File: config.mk
export PLATFORM = ihp-sg13g2
export DESIGN_NAME = instruction_fetch_unit_flat
export DESIGN_NICKNAME = d
export VERILOG_FILES = /design/src/rtl/instruction_fetch_unit_if.sv /design/src/rtl/instruction_fetch_unit.sv /design/src/flat_wrapper.sv
export SDC_FILE = /design/constraint.sdc
export NUM_CORES = 1
export LEC_CHECK = 0
export BUFFER_PORTS_ARGS = -buffer_cell sg13g2_buf_2
export CORE_MARGIN = 20
export CORE_UTILIZATION = 50
export DETAILED_ROUTE_END_ITERATION = 12
export GPL_ROUTABILITY_DRIVEN = 1
export GPL_TIMING_DRIVEN = 0
export PLACE_DENSITY = 0.67
export SLEW_MARGIN = 20
export SYNTH_ARGS = -nofsm -noshare
export SYNTH_HDL_FRONTEND = slang
export SYNTH_SLANG_ARGS = --single-unit
File: constraint.sdc
create_clock -name Clock -period 2.2 [get_ports Clock]
set_input_delay 0.66 -clock Clock [delete_from_list [all_inputs] [get_ports Clock]]
set_output_delay 0.66 -clock Clock [all_outputs]
set_load 0.05 [all_outputs]
File: src/rtl/instruction_fetch_unit_if.sv
// Fetch-unit bus bundle: program load, start/done handshake with the
// processor, and the issued word (DIN/Run/PC) plus Busy/Error status.
interface instruction_fetch_unit_if;
  logic       Load_en;
  logic [4:0] Load_addr;
  logic [8:0] Load_data;
  logic [5:0] Prog_len;
  logic       Start;
  logic       Done;
  logic [8:0] DIN;
  logic       Run;
  logic [4:0] PC;
  logic       Busy;
  logic       Error;

  modport master (
    output Load_en, Load_addr, Load_data,
    output Prog_len, Start, Done,
    input  DIN, Run, PC, Busy, Error
  );

  modport slave (
    input  Load_en, Load_addr, Load_data,
    input  Prog_len, Start, Done,
    output DIN, Run, PC, Busy, Error
  );
endinterface

File: src/rtl/instruction_fetch_unit.sv
// Instruction fetch unit: 32x9 program memory, issues words to a processor
// and waits for Done; two-word mvi fetches its immediate from PC+1.
// Ports: Clock, Reset (sync, active-high), bus (slave modport):
//   in  Load_en/Load_addr/Load_data, Prog_len, Start, Done
//   out DIN, Run, PC, Busy, Error
// Optional watchdog: define IFU_TIMEOUT_EN.
module instruction_fetch_unit #(
  parameter logic [2:0] MVI_OPCODE     = 3'b001,
  parameter int         TIMEOUT_CYCLES = 16
) (
  input logic                       Clock,
  input logic                       Reset,
  instruction_fetch_unit_if.slave   bus
);

  typedef enum logic [1:0] {
    S_IDLE,
    S_ISSUE,
    S_IMM,
    S_WAIT
  } state_t;

  state_t     state_q;
  logic [8:0] mem_q [32];
  logic [4:0] pc_q;
  logic [5:0] words_q;
  logic [5:0] len_q;
  logic [8:0] din_q;
  logic       run_q;
  logic       busy_q;

  logic [1:0] adv;
  logic [4:0] pc_inc;
  logic [4:0] pc_d;
  logic [5:0] words_d;
  logic       is_mvi;

  // An mvi retires two words (opcode + immediate), everything else one.
  assign adv     = (state_q == S_IMM) ? 2'd2 : 2'd1;
  assign pc_inc  = pc_q + 5'd1;
  assign pc_d    = pc_q + {3'b000, adv};
  assign words_d = words_q + {4'b0000, adv};
  assign is_mvi  = (mem_q[pc_q][8:6] == MVI_OPCODE);

  // Memory is not reset; loads only land while idle.
  always_ff @(posedge Clock) begin
    if (!Reset && bus.Load_en && state_q == S_IDLE)
      mem_q[bus.Load_addr] <= bus.Load_data;
  end

`ifdef IFU_TIMEOUT_EN
  localparam int CW = $clog2(TIMEOUT_CYCLES + 1);
  logic [CW-1:0] cnt_q;
  logic          err_q;
`endif

  always_ff @(posedge Clock) begin
    if (Reset) begin
      state_q <= S_IDLE;
      pc_q    <= '0;
      words_q <= '0;
      len_q   <= '0;
      din_q   <= '0;
      run_q   <= 1'b0;
      busy_q  <= 1'b0;
`ifdef IFU_TIMEOUT_EN
      cnt_q   <= '0;
      err_q   <= 1'b0;
`endif
    end else begin
      unique case (state_q)
        S_IDLE: begin
          if (bus.Start && bus.Prog_len != 6'd0) begin
            len_q   <= bus.Prog_len;
            pc_q    <= '0;
            words_q <= '0;
            din_q   <= mem_q[0];
            run_q   <= 1'b1;
            busy_q  <= 1'b1;
            state_q <= S_ISSUE;
`ifdef IFU_TIMEOUT_EN
            err_q   <= 1'b0;
`endif
          end
        end
        S_ISSUE: begin
`ifdef IFU_TIMEOUT_EN
          cnt_q <= '0;
`endif
          if (is_mvi) begin
            din_q   <= mem_q[pc_inc];
            state_q <= S_IMM;
          end else begin
            state_q <= S_WAIT;
          end
        end
        S_IMM, S_WAIT: begin
          if (bus.Done) begin
            pc_q    <= pc_d;
            words_q <= words_d;
            // A trailing mvi may overshoot Prog_len by one word.
            if (words_d >= len_q) begin
              din_q   <= '0;
              run_q   <= 1'b0;
              busy_q  <= 1'b0;
              state_q <= S_IDLE;
            end else begin
              din_q   <= mem_q[pc_d];
              state_q <= S_ISSUE;
            end
          end
`ifdef IFU_TIMEOUT_EN
          else if (cnt_q == CW'(TIMEOUT_CYCLES - 1)) begin
            err_q   <= 1'b1;
            din_q   <= '0;
            run_q   <= 1'b0;
            busy_q  <= 1'b0;
            state_q <= S_IDLE;
          end else begin
            cnt_q <= cnt_q + 1'b1;
          end
`endif
        end
        default: state_q <= S_IDLE;
      endcase
    end
  end

  assign bus.DIN  = din_q;
  assign bus.Run  = run_q;
  assign bus.PC   = pc_q;
  assign bus.Busy = busy_q;
`ifdef IFU_TIMEOUT_EN
  assign bus.Error = err_q;
`else
  assign bus.Error = 1'b0;
`endif

endmodule

File: src/flat_wrapper.sv
// flat-port wrapper written by rule: the top's interface ports become plain ports
module instruction_fetch_unit_flat 
#(
  parameter logic [2:0] MVI_OPCODE     = 3'b001,
  parameter int         TIMEOUT_CYCLES = 16
)
  (Clock, Reset, bus_Load_en, bus_Load_addr, bus_Load_data, bus_Prog_len, bus_Start, bus_Done, bus_DIN, bus_Run, bus_PC, bus_Busy, bus_Error);
  instruction_fetch_unit_if bus_i ();
  input logic Clock;
  input logic Reset;
  input wire logic [$bits(bus_i.Load_en)-1:0] bus_Load_en;
  input wire logic [$bits(bus_i.Load_addr)-1:0] bus_Load_addr;
  input wire logic [$bits(bus_i.Load_data)-1:0] bus_Load_data;
  input wire logic [$bits(bus_i.Prog_len)-1:0] bus_Prog_len;
  input wire logic [$bits(bus_i.Start)-1:0] bus_Start;
  input wire logic [$bits(bus_i.Done)-1:0] bus_Done;
  output wire logic [$bits(bus_i.DIN)-1:0] bus_DIN;
  output wire logic [$bits(bus_i.Run)-1:0] bus_Run;
  output wire logic [$bits(bus_i.PC)-1:0] bus_PC;
  output wire logic [$bits(bus_i.Busy)-1:0] bus_Busy;
  output wire logic [$bits(bus_i.Error)-1:0] bus_Error;
  assign bus_i.Load_en = bus_Load_en;
  assign bus_i.Load_addr = bus_Load_addr;
  assign bus_i.Load_data = bus_Load_data;
  assign bus_i.Prog_len = bus_Prog_len;
  assign bus_i.Start = bus_Start;
  assign bus_i.Done = bus_Done;
  assign bus_DIN = bus_i.DIN;
  assign bus_Run = bus_i.Run;
  assign bus_PC = bus_i.PC;
  assign bus_Busy = bus_i.Busy;
  assign bus_Error = bus_i.Error;
  instruction_fetch_unit #(.MVI_OPCODE(MVI_OPCODE), .TIMEOUT_CYCLES(TIMEOUT_CYCLES)) u_core (.Clock(Clock), .Reset(Reset), .bus(bus_i));
endmodule
==> results of run 1 <==
## cell usage in the layout (no fill, tap or decap), types with 10 or more instances in the layout
| cell | netlist | layout |
|---|---|---|
| o21ai_1 | 94 | 94 |
| nor3_1 | 31 | 26 |
| buf_1 | 120 | 190 |
| mux2_1 | 318 | 318 |
| a221oi_1 | 31 | 31 |
| a21oi_1 | 97 | 95 |
| dfrbpq_1 | 322 | 321 |
| mux4_1 | 106 | 106 |
| inv_1 | 67 | 66 |
| buf_8 | 8 | 47 |
| nand2b_1 | 17 | 17 |
| tiehi | 1 | 322 |
| a22oi_1 | 59 | 59 |
| buf_16 | 0 | 49 |
| nand4_1 | 18 | 18 |
| nor2b_1 | 38 | 38 |
| a21o_1 | 16 | 16 |
| and2_1 | 48 | 48 |
| nand2_1 | 128 | 127 |
| buf_4 | 24 | 65 |
| nor4_1 | 17 | 15 |
| xnor2_1 | 10 | 10 |
| nand3_1 | 82 | 82 |
| buf_2 | 61 | 117 |
| nor2_1 | 79 | 75 |
## repair_timing
| action | CTS | global route |
|---|---|---|
| pin swaps | 7 | 11 |
| setup endpoints to repair | 169 | 206 |
| setup buffers | 6 | 14 |
| resized for setup | 136 | 76 |
| endpoints found under the hold margin | 0 | 0 |
## final timing paths
kind | slack, ns | from | cells past startpoint | endpoint
min | 0.31 | u_core.bus.DIN[3] | 2 | u_core.bus.DIN[3]
min reg2reg | 0.31 | u_core.bus.DIN[3] | 2 | u_core.bus.DIN[3]
max | 0.01 | u_core.bus.PC[0] | 13 | u_core.bus.DIN[3]
max reg2reg | 0.01 | u_core.bus.PC[0] | 13 | u_core.bus.DIN[3]
## worst max-delay path, stage by stage, from the launching register on
cell,delay (ns)
dfrbpq_1,0.18
buf_2,0.10
buf_4,0.09
buf_2,0.12
o21ai_1,0.14
buf_2,0.16
xnor2_1,0.16
buf_4,0.15
buf_2,0.17
nor2_2,0.17
a21o_1,0.15
o21ai_1,0.09
nand4_1,0.20
a221oi_1,0.17
## layout make-up
| class | instances | area (sq um) |
|---|---|---|
| flip-flops and latches | 322 | 15780 |
| repair buffers | 198 | 2232 |
| multi-input cells | 1227 | 17410 |
| clock buffers | 58 | 2435 |
| tie cells | 323 | 2344 |
| inverters | 68 | 377.4 |
| plain buffers | 212 | 2048 |
| fillers | 3475 | 26730 |
## cell families after synthesis
logic type	count (synthesis)	share of synthesized area
AOI/OAI and AO/OA	300	0.08660
xor gates and xnor gates	13	0.005324
buffers and inverters	281	0.06583
DFF	322	0.4451
muxes	424	0.2767
other	2	0.0004095
and+or+nand+nor	490	0.1200
## routing by layer
layer / vias up / global-route usage / wire, um
Metal1: 7821 / - / -
Metal2: 8266 / 0.3216 / 45520
Metal3: 1186 / 0.2422 / 48960
Metal4: 113 / 0.01744 / 10050
Metal5: - / 0.005479 / 1704
## report_power, final
part	switching [mW]	internal, mW	total (mW)
logic	2.12	2.06	4.18
clock network	1.86	3.52	5.38
registers	0.669	9.31	9.98
total	4.65	14.9	19.5
## registers in the layout (all words and copies together) (netlist names), named ones only
register        count
u_core.bus.PC       5
u_core.bus.DIN      9
u_core.len_q        6
u_core.state_q      2
u_core.bus.Run      1
u_core.mem_q      288
u_core.words_q      6
## metrics by stage
| stage | instance area (sq um) | worst slack (ns) | hold slack (ns) | util |
|---|---|---|---|---|
| floorplan | 37780 | 0.3433 | 0.2877 | - |
| global placement | 38000 | -0.3430 | 0.2983 | 0.5479 |
| detailed placement | 39110 | -1.132 | 0.3059 | 0.5639 |
| CTS | 42090 | 0.001287 | 0.3137 | 0.6069 |
| global route | 42630 | -0.09630 | 0.3226 | 0.6146 |
| finish | 42630 | 0.01134 | 0.3142 | 0.6146 |
==> results.sh, run 1 <==
export IMPL_drv_fanout=0
export IMPL_cts_tree="built"
export IMPL_synth_cells=1832
export IMPL_maxSlewViolCount=0
export IMPL_power_static_leakage_nw=1943
export IMPL_place_congestion=0.5524
export IMPL_design_core_area_sq_mm=0.06936
export IMPL_hold_path_class="flip-flop to flip-flop"
export IMPL_die_outline_width_um=306.3
export IMPL_gr_usage_all_layers=0.1445
export IMPL_post_drt_wl_per_cell_um=44.12
export IMPL_antenna_diode_count=0
export IMPL_numPortBuffers=25
export IMPL_finalHoldViolations=0
export IMPL_vdd_ir_drop_worst_v=0.01082
export IMPL_final_min_period_over_clock_period=0.9948
export IMPL_synth_yosys_seq_area_share=0.4451
export IMPL_post_synth_top_area_fraction=0.4451
export IMPL_num_io_pins=42
export IMPL_synth_ff_latch_count=322
export IMPL_total_congestion_overflow_after_global_routing=0
export IMPL_post_synth_top_count_cell="dfrbpq_1"
export IMPL_inserted_clock_buffers=50
export IMPL_core_rows=69
export IMPL_grt_pass1_vias=16490
export IMPL_total_power_mw=19.54
export IMPL_worstMarginPinSlew_ns=0.4897
export IMPL_cts_buffer_depth=3
export IMPL_max_slew_margin_rel=0.8047
export IMPL_netlist_top_cells_count="dfrbpq_1, mux2_1, nand2_1"
export IMPL_clock_sinks=322
export IMPL_cts_hold_buffers_added=0
export IMPL_setup_viol=0
export IMPL_time_the_final_worst_path_needs_with_i_o_delays_and_setup_ns=2.189
export IMPL_dpl_cell_count=2331
export IMPL_clock_pin_slew_reported_for_the_worst_setup_and_hold_paths_after_clock_tree_synthesis_ns=0.03
export IMPL_placed_wire_length_estimate_after_detailed_placement_mm=84.11
export IMPL_worstSetupEndpointType="flip-flop"
export IMPL_drt_pre_antenna_iters=5
export IMPL_grt_first_pass_wirelength_mm=146.2
export IMPL_post_synth_instance_area_sq_mm=0.03545
export IMPL_initial_utilization=0.5111
export IMPL_tns_ns=0
export IMPL_cap_viol_max_count=0
export IMPL_netlist_cell_type_count=38
export IMPL_critical_path_class="flip-flop to flip-flop"
export IMPL_start_kind="flip-flop"
export IMPL_post_synth_top_area_cell="dfrbpq_1"
export IMPL_layout_drive_gt1_share=0.1275
export IMPL_synth_top_flop_cell="dfrbpq_1"
export IMPL_grt_max_degree=9
export IMPL_die_height_um=306.3
export IMPL_fmax_ghz=0.4569
export IMPL_via_per_inst=7.220
export IMPL_vias=17390
export IMPL_critical_path_required_ns=2.40
export IMPL_area_delta_synth_final_pct=20.25
export IMPL_number_of_antenna_violations_at_the_first_check_in_global_routing=0
export IMPL_cp_max_fo=8
export IMPL_initialDrtViolationCount=1674
export IMPL_setup_repair_after_global_routing_missed_its_margin="true"
export IMPL_detail_route_wirelength_mm=106.2
export IMPL_synth_top_cells_by_area="dfrbpq_1, mux2_1, mux4_1"
export IMPL_critPathArrivalTime_ns=2.39
export IMPL_detail_route_antenna_nets=0
export IMPL_post_route_drc_count=0
export IMPL_synth_area_per_cell_sq_um=19.35
export IMPL_final_nets=2427
export IMPL_clock_latency_ns=0.34
export IMPL_ys_warn_count=1
export IMPL_final_instance_count_excl_fill=2408
export IMPL_run_status="finished clean"
export IMPL_well_tap_count=0
export IMPL_die_area_sq_mm=0.09379
export IMPL_clock_tree_root_cell="buf_8"
export IMPL_power_per_cell_area_mw_per_mm2=458.4
export IMPL_skew_ns=0.01403
export IMPL_cts_htree_levels=3
No activity file was read; power rests on OpenSTA's default activity.
==> run 2, diff against run 1 <==
--- a/config.mk
+++ b/config.mk
@@ -12,6 +12,7 @@
 export GPL_ROUTABILITY_DRIVEN = 1
 export GPL_TIMING_DRIVEN = 0
 export PLACE_DENSITY = 0.67
+export SETUP_SLACK_MARGIN = 0.15
 export SLEW_MARGIN = 20
 export SYNTH_ARGS = -nofsm -noshare
 export SYNTH_HDL_FRONTEND = slang
==> run 2 against run 1 <==
  * Sequential power barely moved
  * Global-route usage barely moved
  * Highest routed layer unchanged
  * First-iteration DRC count rose by 13%
  * Hold slack barely moved
  * Setup slack improved by 0.16 ns
  * Wire length rose by 0.13%
  * Count of clock-buffer cells in the layout did not move
  * Die area did not move
  * Total power rose by 0.88%
  * Core utilization rose by 1.3 points
  * Non-clock buffer count rose by 21
==> results.sh, run 2 (synthesis gave the netlist of run 1 again) <==
export IMPL_grt_first_pass_wirelength_mm=146.7
export IMPL_final_min_period_over_clock_period=0.9200
export IMPL_vdd_ir_drop_worst_v=0.01055
export IMPL_cpLargestDelayFamily="buffers and inverters"
export IMPL_clock_sinks=322
export IMPL_placedInstanceArea_sq_mm=0.03911
export IMPL_power_static_leakage_nw=1913
export IMPL_final_util=0.6272
export IMPL_area_delta_synth_final_pct=22.73
export IMPL_post_drt_wl_per_cell_um=43.80
export IMPL_critPathArrivalTime_ns=2.25
export IMPL_setup_viol=0
export IMPL_worstSetupEndpointType="flip-flop"
export IMPL_die_area_sq_mm=0.09379
export IMPL_skew_ns=0.01415
export IMPL_design_core_area_sq_mm=0.06936
export IMPL_run_status="finished clean"
export IMPL_vias=17440
export IMPL_die_height_um=306.3
export IMPL_largest_register="u_core.mem_q"
export IMPL_critical_path_top_cell_by_count="buf_4"
export IMPL_initialDrtViolationCount=1886
export IMPL_core_rows=69
export IMPL_cts_htree_levels=3
export IMPL_setup_repair_after_global_routing_missed_its_margin="true"
export IMPL_grt_max_degree=9
export IMPL_place_worst_setup_slack_ns=-1.132
export IMPL_maxSlewViolCount=0
export IMPL_grt_pass1_vias=16590
export IMPL_cap_viol_max_count=0
export IMPL_die_outline_width_um=306.3
export IMPL_fmax_ghz=0.4941
export IMPL_critical_path_class="flip-flop to flip-flop"
export IMPL_initial_utilization=0.5111
export IMPL_power_per_cell_area_mw_per_mm2=453.1
export IMPL_finalHoldWorstSlack_ns=0.3144
export IMPL_place_congestion=0.5524
export IMPL_detail_route_antenna_nets=0
export IMPL_max_stage_delay_ns=0.22
export IMPL_largest_register_ffs=288
export IMPL_path_cells="buf_8, buf_4, nand3_1, a21oi_2, xnor2_1, buf_4, buf_8, buf_8, buf_4, buf_4, mux4_1, a22oi_1, and4_2, o21ai_1"
export IMPL_fillCellCount=3418
export IMPL_drt_pre_antenna_iters=5
export IMPL_via_per_inst=7.182
export IMPL_num_io_pins=42
export IMPL_well_tap_count=0
export IMPL_layout_setup_ws_ns=0.1760
export IMPL_max_slew_margin_rel=0.8100
export IMPL_post_route_drc_count=0
export IMPL_critical_path_required_ns=2.42
export IMPL_cts_buffer_depth=3
export IMPL_cts_tree="built"
export IMPL_drv_fanout=0
export IMPL_hold_path_class="flip-flop to flip-flop"
export IMPL_clock_tree_root_cell="buf_8"
export IMPL_gr_usage_all_layers=0.1448
export IMPL_worst_path_cell_with_the_longest_stage_delay="and4_2"
export IMPL_design_area_sq_mm=0.04350
export IMPL_start_kind="flip-flop"
export IMPL_number_of_antenna_violations_at_the_first_check_in_global_routing=0
export IMPL_finalHoldViolations=0
export IMPL_worstMarginPinSlew_ns=0.4765
export IMPL_clock_pin_slew_reported_for_the_worst_setup_and_hold_paths_after_clock_tree_synthesis_ns=0.03
export IMPL_cp_max_fo=8
export IMPL_antenna_diode_count=0
export IMPL_commonest_cells_after_routing_fill_and_taps_aside="tiehi, dfrbpq_1, mux2_1"
export IMPL_final_nets=2448
export IMPL_numPortBuffers=25
export IMPL_time_the_final_worst_path_needs_with_i_o_delays_and_setup_ns=2.024
export IMPL_worstPathBufferInverterCount=7
export IMPL_clock_latency_ns=0.34
export IMPL_placed_wire_length_estimate_after_detailed_placement_mm=84.11
export IMPL_inserted_clock_buffers=50
export IMPL_mostFrequentLayoutCell="tiehi"
export IMPL_total_congestion_overflow_after_global_routing=0
export IMPL_detail_route_wirelength_mm=106.4
export IMPL_layout_drive_gt1_share=0.1437
==> run 2: cell count changes in the layout (fill, tap and decap cells not counted), sizes merged <==
cell,delta
buf,+21
==> run 2: path summary, 6_finish.rpt <==
kind | from | endpoint | slack [ns] | cells after the start
max | u_core.bus.PC[1] | u_core.bus.DIN[5] | 0.18 | 14
min | u_core.mem_q[16][4] | u_core.mem_q[16][4] | 0.31 | 1
max reg2reg | u_core.bus.PC[1] | u_core.bus.DIN[5] | 0.18 | 14
min reg2reg | u_core.mem_q[16][4] | u_core.mem_q[16][4] | 0.31 | 1
==> run 2: power by group <==
group | total, mW | switching [mW] | internal (mW)
registers | 9.98 | 0.663 | 9.31
clock network | 5.37 | 1.85 | 3.52
logic | 4.37 | 2.15 | 2.21
total | 19.7 | 4.67 | 15.0
==> run 2: per-layer routing <==
| metal | wire (um) | vias up | GRT usage |
|---|---|---|---|
| Metal5 | 1291 | - | 0.005260 |
| Metal4 | 10640 | 117 | 0.01867 |
| Metal3 | 49320 | 1247 | 0.2429 |
| Metal2 | 45130 | 8205 | 0.3211 |
| Metal1 | - | 7875 | - |
==> run 2: repair_timing <==
item | CTS | global route
setup buffers | 15 | 25
setup endpoints to repair | 245 | 226
pin swaps | 14 | 30
hold endpoints to repair | 0 | 0
resized for setup | 215 | 107
gates cloned | 0 | 0
hold buffers | 0 | 0
==> run 2: metrics by stage <==
step                      std cells  TNS, ns  total power [mW]
after CTS                      2404        0             19.37
after global routing           2429        0             20.16
after floorplan                2153        0             12.54
after global placement         2178   -46.56             13.62
final                          2429        0             19.71
after detailed placement       2331  -107.78             13.89
==> run 2: layout make-up <==
class                           instances  area [sq um]  share of cell area
Sequential cell                       322         15780              0.3627
Timing Repair Buffer                  218          2881             0.06623
Tie cell                              323          2344             0.05389
Buffer                                213          2206             0.05072
Multi-Input combinational cell       1227         17480              0.4018
Inverter                               68         379.2            0.008717
Clock buffer                           58          2435             0.05597
==> run 3, diff against run 2 <==
--- a/config.mk
+++ b/config.mk
@@ -11,8 +11,9 @@
 export DETAILED_ROUTE_END_ITERATION = 12
 export GPL_ROUTABILITY_DRIVEN = 1
 export GPL_TIMING_DRIVEN = 0
-export PLACE_DENSITY = 0.67
+export PLACE_DENSITY = 0.69
 export SETUP_SLACK_MARGIN = 0.15
+export SKIP_LAST_GASP = 1
 export SLEW_MARGIN = 20
 export SYNTH_ARGS = -nofsm -noshare
 export SYNTH_HDL_FRONTEND = slang
==> constraint.sdc (replaced) <==
create_clock -name Clock -period 1.8 [get_ports Clock]
set_input_delay 0.54 -clock Clock [delete_from_list [all_inputs] [get_ports Clock]]
set_output_delay 0.54 -clock Clock [all_outputs]
set_load 0.05 [all_outputs]
==> run 3 against run 2 <==
  * The run now ends with setup timing unresolved
  * Flip-flop and latch count is the same
  * Maximum frequency grew 2.5%
  * Critical path type unchanged
  * Count of clock-buffer cells in the layout is the same
  * Sequential power grew 22%
  * Cell area grew 8.7%
  * Non-clock buffer count grew 122
==> results.sh, run 3 (synthesis gave the netlist of run 1 again) <==
export IMPL_total_switching_power_mw=5.914
export IMPL_grt_max_degree=9
export IMPL_skew_ns=0.01782
export IMPL_largest_register="u_core.mem_q"
export IMPL_critPathArrivalTime_ns=2.17
export IMPL_hold_path_class="flip-flop to flip-flop"
export IMPL_critical_path_class="flip-flop to flip-flop"
export IMPL_total_congestion_overflow_after_global_routing=0
export IMPL_start_kind="flip-flop"
export IMPL_p_seq_frac=0.498
export IMPL_via_per_inst=7.199
export IMPL_run_status="finished with violations"
export IMPL_clock_latency_ns=0.35
export IMPL_cap_viol_max_count=0
export IMPL_initial_utilization=0.5111
export IMPL_placed_wire_length_estimate_after_detailed_placement_mm=83.19
export IMPL_setup_viol=152
export IMPL_vdd_ir_drop_worst_v=0.01188
export IMPL_clock_sinks=322
export IMPL_max_slew_margin_rel=0.8469
export IMPL_tns_ns=-8.918
export IMPL_grt_first_pass_wirelength_mm=154.2
export IMPL_critical_path_required_ns=2.00
export IMPL_die_height_um=306.3
export IMPL_final_min_period_over_clock_period=1.097
export IMPL_time_the_final_worst_path_needs_with_i_o_delays_and_setup_ns=1.975
export IMPL_final_nets=2570
export IMPL_cts_tree="built"
export IMPL_design_core_area_sq_mm=0.06936
export IMPL_gr_usage_all_layers=0.1510
export IMPL_core_rows=69
export IMPL_commonest_cells_after_routing_fill_and_taps_aside="tiehi, mux2_1, dfrbpq_1"
export IMPL_finalHoldViolations=0
export IMPL_detail_route_wirelength_mm=113.0
export IMPL_drt_pre_antenna_iters=5
export IMPL_setup_repair_after_global_routing_missed_its_margin="true"
export IMPL_vias=18370
export IMPL_clock_pin_slew_reported_for_the_worst_setup_and_hold_paths_after_clock_tree_synthesis_ns=0.03
export IMPL_die_outline_width_um=306.3
export IMPL_failed_checks="setup timing"
export IMPL_max_stage_delay_ns=0.31
export IMPL_area_delta_synth_final_pct=33.42
export IMPL_power_per_cell_area_mw_per_mm2=520.0
export IMPL_layout_setup_ws_ns=-0.1748
export IMPL_mostFrequentLayoutCell="tiehi"
export IMPL_die_area_sq_mm=0.09379
export IMPL_grt_pass1_vias=17370
export IMPL_drv_fanout=0
export IMPL_critical_path_top_cell_by_count="buf_8"
export IMPL_fmax_ghz=0.5064
export IMPL_worst_path_cell_with_the_longest_stage_delay="a221oi_1"
export IMPL_path_cells="buf_8, buf_16, buf_16, nand3b_1, a21o_1, buf_2, buf_8, nand2_2, buf_8, buf_1, mux4_1, a221oi_1, and2_1, a221oi_1, nor3_1"
export IMPL_worstSetupEndpointType="flip-flop"
export IMPL_detail_route_antenna_nets=0
export IMPL_initialDrtViolationCount=1879
export IMPL_antenna_diode_count=0
export IMPL_worstMarginPinSlew_ns=0.3840
export IMPL_largest_register_ffs=288
export IMPL_power_static_leakage_nw=1826
export IMPL_cts_buffer_depth=3
export IMPL_place_congestion=0.5445
export IMPL_clock_tree_root_cell="buf_8"
export IMPL_well_tap_count=0
export IMPL_cts_hold_buffers_added=0
export IMPL_placedInstanceArea_sq_mm=0.03920
export IMPL_final_util=0.6819
export IMPL_cts_htree_levels=3
export IMPL_design_area_sq_mm=0.04729
export IMPL_cp_max_fo=6
export IMPL_number_of_antenna_violations_at_the_first_check_in_global_routing=0
export IMPL_power_share_combinational=0.233
export IMPL_power_share_clock=0.269
export IMPL_maxSlewViolCount=0
export IMPL_post_route_drc_count=0
export IMPL_post_drt_wl_per_cell_um=44.29
export IMPL_sw_frac_of_total=0.2405
export IMPL_inserted_clock_buffers=50
export IMPL_num_io_pins=42
export IMPL_layout_drive_gt1_share=0.1858
export IMPL_numPortBuffers=25
export IMPL_internal_power_mw=18.67
## run 3: cell types whose count changed in the layout (fill, tap and decap cells not counted), moves of 4 or more
cell,delta
buf_16,+54
buf_8,+51
buf_1,+45
buf_4,-21
nand2_1,-21
nand2_2,+21
nor2_1,-14
nor2_2,+14
buf_2,-7
dfrbpq_1,-4
dfrbpq_2,+4
## run 3: repair_timing
| item | in CTS | in global routing |
|---|---|---|
| setup buffers | 89 | 73 |
| gates resized for setup | 505 | 98 |
| endpoints found under the setup margin | 289 | 272 |
| pin swaps | 59 | 41 |
## run 3: worst max-delay path: cells and delay by family, from the launching register on
kind | cells | cell delay (ns)
compound gates | 3 | 0.52
buf+inv | 7 | 0.58
flops | 1 | 0.20
mux | 1 | 0.16
simple gates | 4 | 0.38
## run 3: worst paths after layout
check / start / endpoint / slack, ns / cells after the start
setup / recovery: u_core.bus.PC[2] / u_core.bus.DIN[8] / -0.17 / 15
hold / removal: u_core.bus.DIN[3] / u_core.bus.DIN[3] / 0.31 / 2
setup reg to reg: u_core.bus.PC[2] / u_core.bus.DIN[8] / -0.17 / 15
hold reg to reg: u_core.bus.DIN[3] / u_core.bus.DIN[3] / 0.31 / 2
## run 3: metal layers
layer	GRT usage	routed length, um
Metal5	0.003616	1452
Metal4	0.03401	13830
Metal3	0.2449	49420
Metal2	0.3331	48280
## run 3: area by class of cell
class                      instances  area (sq um)
inverter                          68         377.4
timing repair buffer             340          5723
fill                            2937         22060
tie                              323          2344
buffer                           213          2976
sequential                       322         15790
clock buffer                      58          2435
multi-input combinational       1227         17650
## run 3: power groups by stage
stage | clock (mW) | combinational, mW | sequential, mW
final | 6.62 | 5.73 | 12.2
after detailed placement | 0 | 4.72 | 12.2
after global placement | 0 | 4.44 | 12.2
after CTS | 6.55 | 5.37 | 12.2
after floorplan | 0 | 3.36 | 12.0
after global routing | 6.82 | 5.97 | 12.3
## run 3: per-stage QoR
step	worst slack, ns	cells	total power [mW]	hold WS (ns)
detailed placement	-1.476	2331	16.96	0.3010
global route	-0.2361	2551	25.11	0.3255
floorplan	0.09464	2153	15.33	0.2877
global placement	-0.5032	2178	16.63	0.2996
finish	-0.1748	2551	24.59	0.3080
CTS	-0.1010	2478	24.09	0.3100
